**src/rtl/data_mem_port.sv**
```systemverilog
// data_mem_port: load/store unit bridging the core to a word-wide memory backend with
// byte lanes, alignment checking, load extension and a bounded wait for acknowledge.
module data_mem_port #(
    parameter int TIMEOUT = 15
) (
    input  logic        clk,
    input  logic        reset,
    input  logic        MemEna,
    input  logic [1:0]  MemRW,
    input  logic [2:0]  SWSel,
    input  logic [31:0] Addr,
    input  logic [31:0] WData,
    output logic [31:0] RData,
    output logic        Stall,
    output logic        MisAlign,
    output logic        AccErr,
    output logic        mem_req,
    output logic        mem_we,
    output logic [3:0]  mem_be,
    output logic [29:0] mem_addr,
    output logic [31:0] mem_wdata,
    input  logic        mem_ack,
    input  logic [31:0] mem_rdata
);
    localparam int CW = $clog2(TIMEOUT + 1);

    typedef enum logic [1:0] {IDLE, BUSY, DONE} state_t;

    state_t        state_q, state_d;
    logic [CW-1:0] cnt_q, cnt_d;
    logic [1:0]    lo_q;
    logic [2:0]    sel_q;
    logic          mis, start, acked, tout;
    logic [3:0]    be;
    logic [31:0]   wd, ld;
    logic [7:0]    b;
    logic [15:0]   h;

    always_comb begin
        mis = MemRW == 2'b01 ? 1'b0 :
              MemRW == 2'b10 ? Addr[0] :
              MemRW == 2'b11 ? |Addr[1:0] :
              (SWSel == 3'b000 || SWSel == 3'b011) ? 1'b0 :
              (SWSel == 3'b001 || SWSel == 3'b100) ? Addr[0] : |Addr[1:0];
        be = MemRW == 2'b01 ? 4'b0001 << Addr[1:0] :
             MemRW == 2'b10 ? 4'b0011 << {Addr[1], 1'b0} : 4'b1111;
        wd = MemRW == 2'b01 ? {4{WData[7:0]}} :
             MemRW == 2'b10 ? {2{WData[15:0]}} : WData;
        // lane selection uses the offset latched at request time, not the live Addr
        b  = 8'(mem_rdata >> {lo_q, 3'b000});
        h  = 16'(mem_rdata >> {lo_q[1], 4'b0000});
        ld = sel_q == 3'b000 ? {24'b0, b} :
             sel_q == 3'b001 ? {16'b0, h} :
             sel_q == 3'b011 ? {{24{b[7]}}, b} :
             sel_q == 3'b100 ? {{16{h[15]}}, h} : mem_rdata;
        start = state_q == IDLE && MemEna && !mis;
        acked = state_q == BUSY && mem_ack;
        tout  = state_q == BUSY && !mem_ack && cnt_q == CW'(TIMEOUT - 1);
        state_d = state_q == IDLE ? (MemEna ? (mis ? DONE : BUSY) : IDLE) :
                  state_q == BUSY ? ((mem_ack || tout) ? DONE : BUSY) : IDLE;
        cnt_d = state_q == BUSY ? cnt_q + 1'b1 : '0;
    end

    assign Stall = MemEna && state_q != DONE;

    always_ff @(posedge clk) begin
        if (reset) begin
            state_q   <= IDLE;
            cnt_q     <= '0;
            lo_q      <= '0;
            sel_q     <= '0;
            mem_req   <= 1'b0;
            mem_we    <= 1'b0;
            mem_be    <= '0;
            mem_addr  <= '0;
            mem_wdata <= '0;
            RData     <= '0;
            MisAlign  <= 1'b0;
            AccErr    <= 1'b0;
        end else begin
            state_q  <= state_d;
            cnt_q    <= cnt_d;
            mem_req  <= state_d == BUSY;
            MisAlign <= state_q == IDLE && MemEna && mis;
            AccErr   <= tout;
            if (start) begin
                mem_we    <= |MemRW;
                mem_be    <= be;
                mem_addr  <= Addr[31:2];
                mem_wdata <= wd;
                lo_q      <= Addr[1:0];
                sel_q     <= SWSel;
            end
            if (state_d == DONE)
                RData <= (acked && !mem_we) ? ld : '0;
        end
    end
endmodule

```
**config.mk**
```make
export PLATFORM = asap7
export DESIGN_NAME = data_mem_port
export DESIGN_NICKNAME = d
export VERILOG_FILES = /design/src/rtl/data_mem_port.sv
export SDC_FILE = /design/constraint.sdc
export NUM_CORES = 1
export LEC_CHECK = 0
export CAP_MARGIN = 20
export CELL_PAD_IN_SITES_DETAIL_PLACEMENT = 0
export CELL_PAD_IN_SITES_GLOBAL_PLACEMENT = 1
export CORE_MARGIN = 0.5
export CORE_UTILIZATION = 35
export CORNER = TC
export CTS_CLUSTER_DIAMETER = 10
export DETAILED_ROUTE_END_ITERATION = 8
export DONT_BUFFER_PORTS = 1
export PLACE_DENSITY = 0.74
export SLEW_MARGIN = 0
export SYNTH_ARGS = -nofsm -noshare
export SYNTH_HDL_FRONTEND = slang
export SYNTH_SLANG_ARGS = --single-unit
export TNS_END_PERCENT = 50
```
**constraint.sdc**
```tcl
# times in ps, capacitances in fF
create_clock -name clk -period 260 [get_ports clk]
set_clock_uncertainty 20 [all_clocks]
set_input_delay 26 -clock clk [delete_from_list [all_inputs] [get_ports clk]]
set_output_delay 26 -clock clk [all_outputs]
set_load 1 [all_outputs]
```
==> results.sh, run 1 <==
export IMPL_path_class="reg2reg"
export IMPL_ys_types=31
export IMPL_stdcell_area_um2=117
export IMPL_power_density_nw_per_um2=11000
export IMPL_synth_area_leader_cell="DFFHQNx1"
export IMPL_netlist_area_um2=85.5
export IMPL_r2r_end="RData[31]"
export IMPL_place_congestion=0.573
export IMPL_place_area_um2=89.6
export IMPL_io_buffers=0
export IMPL_synth_seq_cells=112
export IMPL_wl_per_cell_um=2.27
export IMPL_antenna_left=0
export IMPL_grt_pass1_wl_mm=3.60
export IMPL_core_um2=239
export IMPL_drt_wl_total_mm=2.60
export IMPL_clockPowerShare=0.224
export IMPL_cp_max_fo=16
export IMPL_cts_buffers=9
export IMPL_setup_viol=80
export IMPL_cpPeakStageDelay_ps=82
export IMPL_crit_chain="BUFx3, AND2x2, AO21x1, AO21x1, BUFx6f, AO21x1, AO32x1"
export IMPL_r2r_cells=7
export IMPL_fin_ws_ps=-26.0
export IMPL_start_kind="register"
export IMPL_synthToLayoutAreaGrowth_pct=36.4
export IMPL_dieArea_um2=276
export IMPL_synthMostInstantiatedCell="INVx1"
export IMPL_vias_per_cell=7.16
export IMPL_synthArstFlopShare=0
export IMPL_seqPwrFrac=0.449
export IMPL_num_vias=8187
export IMPL_syn_num_nets=814
export IMPL_diodes=0
export IMPL_nets=1129
export IMPL_leakage_uw=0.106
export IMPL_crit_buf_inv=2
export IMPL_cp_top_family="compound AO/OA/AOI/OAI gates"
export IMPL_synthTopCellsByArea="DFFHQNx1 (38%), OA211x2 (12%), INVx1 (6.6%)"
export IMPL_worst_ep_arrival_time_ps=333
export IMPL_violations="setup timing"
export IMPL_yosys_most_used_dff="DFFHQNx1"
export IMPL_drc_errors=0
export IMPL_ff2ff_setup_slack_ps=-26
export IMPL_ff_latch_area_um2=32.7
export IMPL_cp_depth=7
export IMPL_ys_seq_area_frac=0.382
export IMPL_drv_slew=0
export IMPL_grt_overflow=0
export IMPL_period_share=1.10
export IMPL_status="complete, but fails checks"
export IMPL_cp_slowest_cell="DFFHQNx2"
export IMPL_swShare=0.316
export IMPL_dr_pass1_iters=4
export IMPL_yosys_warnings=1
export IMPL_clockBufferDepth=2
export IMPL_holdPathStages=5
export IMPL_cts_tree="done"
export IMPL_post_dp_hpwl_mm=1.59
export IMPL_syn_avg_cell_area_um2=0.121
export IMPL_netlist_area_leader_share=0.382
export IMPL_cp_common_cell="AO21x1"
export IMPL_cts_max_level=3
export IMPL_synth_commonest_cells="INVx1 (129), DFFHQNx1 (112), OA211x2 (89), AO21x1 (58)"
export IMPL_intPower_uw=879
export IMPL_io_pins=208
export IMPL_maxCapViolations=0
export IMPL_fmax_ghz=3.50
export IMPL_r2r_start="lo_q[1]"
export IMPL_drive_gt1_frac=0.545
export IMPL_p_total_uw=1280
export IMPL_switchingPower_uw=406
export IMPL_rsz0062_at_grt="yes"
export IMPL_grt_pass1_vias=7181
export IMPL_clockRootBuffer="BUFx4"
export IMPL_finalHoldViolCount=0
export IMPL_die_w_um=16.6
export IMPL_required_ps=307
export IMPL_dr_first_iter_drc_count=165
export IMPL_nFillCells=1081
export IMPL_relSlewSlack=0.680
export IMPL_synth_cells=709
export IMPL_clkTransAtPathRegs_ps=37
export IMPL_grt_use_total=0.100
export IMPL_holdCritPathClass="in2reg"
export IMPL_tightest_slew_ps=102
export IMPL_cts_sinks=112
export IMPL_peakVddDrop_mv=3.60
export IMPL_grt_max_degree=50
export IMPL_rows=57
export IMPL_power_frac_comb=0.328
export IMPL_die_h_um=16.6
export IMPL_insertion_delay_ps=71
export IMPL_end_kind="register"
export IMPL_hold_end="mem_be[0]"
export IMPL_period_needed_ps=286
export IMPL_multi_input_area_um2=43.3
export IMPL_whs_ps=1.24
export IMPL_start_util=0.357
export IMPL_min_from="Addr[1]"
-- cells by family after synthesis --
| kind of cell | share of synthesized area |
|---|---|
| AO/OA/AOI/OAI | 0.311 |
| XOR/XNOR | 0.00750 |
| buffers and inverters | 0.118 |
| flip-flops | 0.382 |
| AND/OR/NAND/NOR | 0.181 |
-- cell type report --
type | instances | area share
Timing Repair Buffer | 355 | 0.249
Multi-Input combinational cell | 414 | 0.371
Sequential cell | 112 | 0.281
Clock inverter | 6 | 0.0113
Clock buffer | 10 | 0.00888
Tap cell | 114 | 0.0285
Inverter | 132 | 0.0508
-- tightest hold or removal path: stages --
cell and delay (ps):
BUFx2 14, BUFx2 23, AO21x1 17, BUFx2 17, AOI221x1 13
-- stage by stage --
stage | setup WS, ps | setup TNS [ps] | util | std cells
final | -26.0 | -938 | 0.487 | 1143
after global placement | -16.3 | -631 | 0.374 | 819
after detailed placement | -20.6 | -803 | 0.374 | 819
after CTS | -17.9 | -874 | 0.443 | 1016
after floorplan | -16.3 | -540 | - | 709
after global routing | -26.7 | -1430 | 0.487 | 1143
-- worst max-delay path by stage --
stage	start	slack [ps]	to
after CTS	lo_q[1]	-18	RData[31]
after detailed placement	sel_q[1]	-21	RData[2]
after global routing	lo_q[1]	-27	RData[31]
after floorplan	lo_q[0]	-16	RData[18]
final	lo_q[1]	-26	RData[31]
after global placement	lo_q[1]	-16	RData[1]
-- registers in the layout, indices dropped and copies added, names as in the netlist --
| register | cells |
|---|---|
| mem_addr | 30 |
| mem_be | 4 |
| cnt_q | 4 |
| mem_we | 1 |
| state_q | 2 |
| sel_q | 3 |
| AccErr | 1 |
| RData | 32 |
| lo_q | 2 |
| MisAlign | 1 |
| mem_wdata | 32 |
-- per-layer routing --
layer	up-vias	wire length, um	part of all wire	track usage
M7	-	0	0	0
M6	0	3	0.0012	0
M5	3	125	0.048	0.0291
M4	176	287	0.11	0.0372
M3	709	1320	0.51	0.210
M2	4211	860	0.33	0.210
M1	3088	-	-	-
-- repair_timing --
| action | 4_1_cts | 5_1_grt |
|---|---|---|
| setup buffers | 3 | 6 |
| endpoints found under the setup margin | 101 | 104 |
| endpoints found under the hold margin | 112 | 67 |
| hold buffers | 171 | 117 |
| pin swaps | 36 | 11 |
| gates resized for setup | 21 | 24 |
| cloned | 7 | 4 |
-- power groups by stage --
stage	clock network, uW	logic [uW]	registers (uW)
6_report	287	421	576
5_1_grt	305	436	578
4_1_cts	291	367	576
3_5_place_dp	0	297	598
3_3_place_gp	0	293	598
2_1_floorplan	0	263	594
-- placed cells by master (no fill, tap or decap), drive strengths merged, types with 5 or more instances in the layout --
master / synthesis / routed
OA211: 89 / 89
BUF: 52 / 365
AND4: 6 / 6
DFFHQN: 112 / 112
AND3: 25 / 25
AO32: 34 / 34
AND2: 28 / 28
AO21: 59 / 60
OR3: 23 / 23
OAI22: 5 / 5
INV: 132 / 135
NOR2: 6 / 6
OR2: 41 / 41
OA22: 6 / 6
OA21: 5 / 5
AO22: 18 / 18
NAND2: 41 / 41
AOI21: 5 / 5
AOI22: 5 / 5
Power figures use the tool's default switching activity.
==> inputs of run 2 (changes only) <==
--- a/config.mk
+++ b/config.mk
@@ -19,4 +19,3 @@
 export SYNTH_ARGS = -nofsm -noshare
 export SYNTH_HDL_FRONTEND = slang
 export SYNTH_SLANG_ARGS = --single-unit
-export TNS_END_PERCENT = 50
==> results.sh, run 2 (same netlist as run 1, synthesis figures left out) <==
export IMPL_status="complete, but fails checks"
export IMPL_violations="setup timing"
export IMPL_io_buffers=0
export IMPL_gr_max_usage_layer="M3"
export IMPL_antenna_left=0
export IMPL_clockRootBuffer="BUFx4"
export IMPL_end_kind="register"
export IMPL_cts_sinks=112
export IMPL_finalHoldViolCount=0
export IMPL_fin_ws_ps=-17.6
export IMPL_post_dp_hpwl_mm=1.61
export IMPL_grt_pass1_wl_mm=3.65
export IMPL_peakVddDrop_mv=3.37
export IMPL_drc_errors=0
export IMPL_final_common_cell="BUFx2"
export IMPL_multi_input_area_um2=43.5
export IMPL_grt_use_m2=0.216
export IMPL_synthToLayoutAreaGrowth_pct=38.4
export IMPL_grt_use_total=0.102
export IMPL_die_w_um=16.6
export IMPL_core_um2=239
export IMPL_period_share=1.07
export IMPL_final_util=0.494
export IMPL_setup_viol=100
export IMPL_holdCritPathClass="in2reg"
export IMPL_m3_usage=0.218
export IMPL_insertion_delay_ps=70
export IMPL_cts_buffers=9
export IMPL_die_h_um=16.6
export IMPL_required_ps=310
export IMPL_clkTransAtPathRegs_ps=37
export IMPL_period_needed_ps=278
export IMPL_path_class="reg2reg"
export IMPL_io_pins=208
export IMPL_dr_pass1_iters=4
export IMPL_tightest_slew_ps=92.5
export IMPL_layout_common_cells="BUFx2 (296), INVx1 (124), DFFHQNx1 (112)"
export IMPL_start_util=0.357
export IMPL_fmax_ghz=3.60
export IMPL_cts_tree="done"
export IMPL_rows=57
export IMPL_vias_per_cell=7.18
export IMPL_maxCapViolations=0
export IMPL_whs_ps=2.33
export IMPL_rsz0062_at_grt="yes"
export IMPL_drt_wl_total_mm=2.68
export IMPL_nFillCells=1061
export IMPL_drv_slew=0
export IMPL_nets=1139
export IMPL_dieArea_um2=276
export IMPL_grt_pass1_vias=7266
export IMPL_ff_latch_area_um2=32.7
export IMPL_cts_max_level=3
export IMPL_place_congestion=0.577
export IMPL_power_density_nw_per_um2=11400
export IMPL_clockBufferDepth=2
export IMPL_worst_ep_arrival_time_ps=328
export IMPL_relSlewSlack=0.711
export IMPL_leakage_uw=0.108
export IMPL_drive_gt1_frac=0.551
export IMPL_m4_usage=0.0334
export IMPL_start_kind="register"
export IMPL_cp_max_fo=7
export IMPL_diodes=0
export IMPL_grt_overflow=0
export IMPL_num_vias=8280
export IMPL_grt_max_degree=47
export IMPL_wl_per_cell_um=2.32
export IMPL_largestRegisters="RData (32), mem_wdata (32), mem_addr (30)"
export IMPL_dr_first_iter_drc_count=230
==> run 2: cell count changes in the layout (fill, tap and decap cells not counted), moves of 3 or more <==
cell,previous run,this run
BUFx6f,16,23
DFFHQNx2,4,0
BUFx12f,7,4
BUFx2,290,296
DFFHQNx1,108,112
==> run 2: area by class of cell <==
cell class,count,area share
Inverter,132,0.0503
Multi-Input combinational cell,415,0.368
Tap cell,114,0.0281
Sequential cell,112,0.276
Clock inverter,5,0.0126
Timing Repair Buffer,364,0.252
Clock buffer,11,0.0132
==> run 2: where the power goes <==
| group | switching (uW) | internal, uW |
|---|---|---|
| Sequential | 17.2 | 557 |
| Combinational | 195 | 236 |
| Clock | 206 | 136 |
| Total | 418 | 930 |
==> run 2: final timing paths <==
kind,end,cells after the start,startpoint,slack (ps)
min,sel_q[2],4,SWSel[2],2
max reg2reg,mem_addr[25],7,state_q[0],-18
min reg2reg,RData[2],1,RData[2],32
max,mem_addr[25],7,state_q[0],-18
==> run 2: routing by layer <==
| metal | wire [um] | part of all wire |
|---|---|---|
| M2 | 892 | 0.33 |
| M3 | 1370 | 0.51 |
| M4 | 299 | 0.11 |
| M5 | 110 | 0.041 |
| M6 | 0 | 0 |
| M7 | 0 | 0 |
==> run 2: metrics by stage <==
stage / setup slack, ps / TNS, ps / area (um2) / power (uW) / cells
2_1_floorplan: -16.3 / -401 / 86.1 / 859 / 709
3_3_place_gp: -15.0 / -529 / 89.3 / 887 / 815
3_5_place_dp: -19.3 / -674 / 89.3 / 892 / 815
4_1_cts: -13.5 / -575 / 108 / 1300 / 1022
5_1_grt: -22.5 / -1521 / 118 / 1380 / 1153
6_report: -17.6 / -938 / 118 / 1350 / 1153
==> run 2: what timing repair did <==
action / in CTS / in global routing
pin swaps: 4 / 12
cloned: 8 / 6
hold buffers: 171 / 125
setup buffers: 12 / 3
endpoints found under the hold margin: 112 / 71
resized for setup: 26 / 34
endpoints found under the setup margin: 95 / 104
==> run 2: critical path, cell delays in order, from the launching register on <==
cell,delay (ps)
DFFHQNx1,62
AND3x1,31
INVx1,13
AO21x2,41
BUFx3,28
BUFx6f,19
OR2x2,24
OA211x2,36
==> inputs of run 3 (changes only) <==
--- a/config.mk
+++ b/config.mk
@@ -14,7 +14,7 @@
 export CTS_CLUSTER_DIAMETER = 10
 export DETAILED_ROUTE_END_ITERATION = 8
 export DONT_BUFFER_PORTS = 1
-export PLACE_DENSITY = 0.74
+export PLACE_DENSITY = 0.72
 export SLEW_MARGIN = 0
 export SYNTH_ARGS = -nofsm -noshare
 export SYNTH_HDL_FRONTEND = slang
==> constraint.sdc (replaced) <==
# times in ps, capacitances in fF
create_clock -name clk -period 290 [get_ports clk]
set_clock_uncertainty 20 [all_clocks]
set_input_delay 29 -clock clk [delete_from_list [all_inputs] [get_ports clk]]
set_output_delay 29 -clock clk [all_outputs]
set_load 1 [all_outputs]
==> results.sh, run 3 (same netlist as run 1, synthesis figures left out) <==
export IMPL_switchingPower_uw=340
export IMPL_finalSetupTns_ps=0
export IMPL_fmax_ghz=3.50
export IMPL_path_class="reg2reg"
export IMPL_clkTransAtPathRegs_ps=33
export IMPL_stdcell_area_um2=109
export IMPL_cts_tree="done"
export IMPL_nets=1057
export IMPL_grt_max_degree=74
export IMPL_power_density_nw_per_um2=10300
export IMPL_power_frac_comb=0.303
export IMPL_holdPathStages=4
export IMPL_setup_viol=0
export IMPL_cpPeakStageDelay_ps=59
export IMPL_cts_max_level=3
export IMPL_drive_gt1_frac=0.505
export IMPL_grt_use_total=0.0958
export IMPL_r2r_end="RData[21]"
export IMPL_place_congestion=0.577
export IMPL_final_util=0.456
export IMPL_ff_latch_area_um2=32.7
export IMPL_rows=57
export IMPL_cp_slowest_cell="DFFHQNx1"
export IMPL_place_area_um2=88.3
export IMPL_die_w_um=16.6
export IMPL_cp_common_cell="AO32x1"
export IMPL_die_h_um=16.6
export IMPL_post_dp_hpwl_mm=1.57
export IMPL_drc_errors=0
export IMPL_seqPwrFrac=0.461
export IMPL_r2r_cells=8
export IMPL_period_share=0.985
export IMPL_dr_first_iter_drc_count=141
export IMPL_io_pins=208
export IMPL_end_kind="register"
export IMPL_layout_common_cells="BUFx2 (242), INVx1 (126), DFFHQNx1 (110)"
export IMPL_insertion_delay_ps=69
export IMPL_crit_buf_inv=3
export IMPL_largestRegisters="RData (32), mem_wdata (32), mem_addr (30)"
export IMPL_dieArea_um2=276
export IMPL_clockRootBuffer="BUFx4"
export IMPL_start_kind="register"
export IMPL_cp_top_family="compound AO/OA/AOI/OAI gates"
export IMPL_cp_depth=8
export IMPL_min_from="mem_rdata[19]"
export IMPL_io_buffers=0
export IMPL_leakage_uw=0.0960
export IMPL_worst_ep_arrival_time_ps=333
export IMPL_status="finished clean"
export IMPL_drt_wl_total_mm=2.35
export IMPL_start_util=0.357
export IMPL_dr_pass1_iters=4
export IMPL_r2r_start="cnt_q[0]"
export IMPL_grt_pass1_wl_mm=3.46
export IMPL_relSlewSlack=0.695
export IMPL_diodes=0
export IMPL_grt_overflow=0
export IMPL_clockPowerShare=0.236
export IMPL_intPower_uw=778
export IMPL_crit_chain="INVx1, OR4x1, NAND2x1, AO32x1, BUFx3, NOR2x1, BUFx6f, AO32x1"
export IMPL_holdCritPathClass="in2reg"
export IMPL_clockBufferDepth=2
export IMPL_antenna_left=0
export IMPL_finalHoldViolCount=0
export IMPL_nFillCells=1122
export IMPL_num_vias=7773
export IMPL_period_needed_ps=286
export IMPL_cp_max_fo=27
export IMPL_core_um2=239
export IMPL_vias_per_cell=7.26
export IMPL_ff2ff_setup_slack_ps=4
export IMPL_synthToLayoutAreaGrowth_pct=27.6
export IMPL_grt_pass1_vias=7054
export IMPL_swShare=0.304
export IMPL_wl_per_cell_um=2.20
export IMPL_multi_input_area_um2=42.9
export IMPL_cts_buffers=9
export IMPL_peakVddDrop_mv=3.41
export IMPL_tightest_slew_ps=97.6
export IMPL_final_common_cell="BUFx2"
export IMPL_required_ps=338
export IMPL_hold_end="RData[19]"
export IMPL_maxCapViolations=0
export IMPL_cts_sinks=112
export IMPL_drv_slew=0
[run 3: per-stage QoR]
step	hold WS [ps]	instances	total power [uW]	worst slack, ps
final	2.90	1071	1120	4.32
after global routing	0.534	1071	1150	-0.277
after CTS	-18.9	988	1100	0.824
after detailed placement	8.86	807	794	-4.01
after global placement	8.76	807	789	3.80
after floorplan	7.11	709	764	3.02
[run 3: what timing repair did]
action,in CTS,in global routing
setup buffers,0,6
endpoints found under the hold margin,112,63
pin swaps,0,1
hold buffers,165,76
endpoints found under the setup margin,15,29
gates resized for setup,3,9
gates cloned,0,1
[run 3: routing by layer]
layer  vias to the layer above  wire, um  global-route usage
M7                           -         0                   0
M6                           0         0                   0
M5                           0       114              0.0284
M4                         156       251              0.0355
M3                         634      1180               0.200
M2                        4041       812               0.201
M1                        2942         -                   -
[run 3: worst max-delay path by stage]
stage	to	slack (ps)	start
after floorplan	RData[18]	3	lo_q[1]
after global placement	RData[19]	4	lo_q[1]
after detailed placement	RData[21]	-4	lo_q[1]
after CTS	RData[21]	0.8	lo_q[1]
after global routing	RData[2]	-0.3	lo_q[1]
final	RData[21]	4	cnt_q[0]
[run 3: area by class of cell]
type | count | share of cell area
inverters | 132 | 0.0537
repair buffers | 284 | 0.202
well taps | 114 | 0.0305
clock inverters | 5 | 0.00869
clock buffers | 11 | 0.0122
flip-flops and latches | 112 | 0.300
multi-input cells | 413 | 0.393
[run 3: worst register-to-register path, delay by kind of cell, from the launching register on]
kind / cells / stage delay, ps
buffers and inverters: 3 / 60
AOI/OAI and AO/OA: 2 / 79
DFF: 1 / 59
and+or+nand+nor: 3 / 66
[run 3: power by group through the flow]
stage	Clock (uW)	Combinational, uW	Sequential, uW
final	264	339	515
after global routing	280	353	517
after CTS	269	313	515
after detailed placement	0	259	535
after global placement	0	254	535
after floorplan	0	232	532
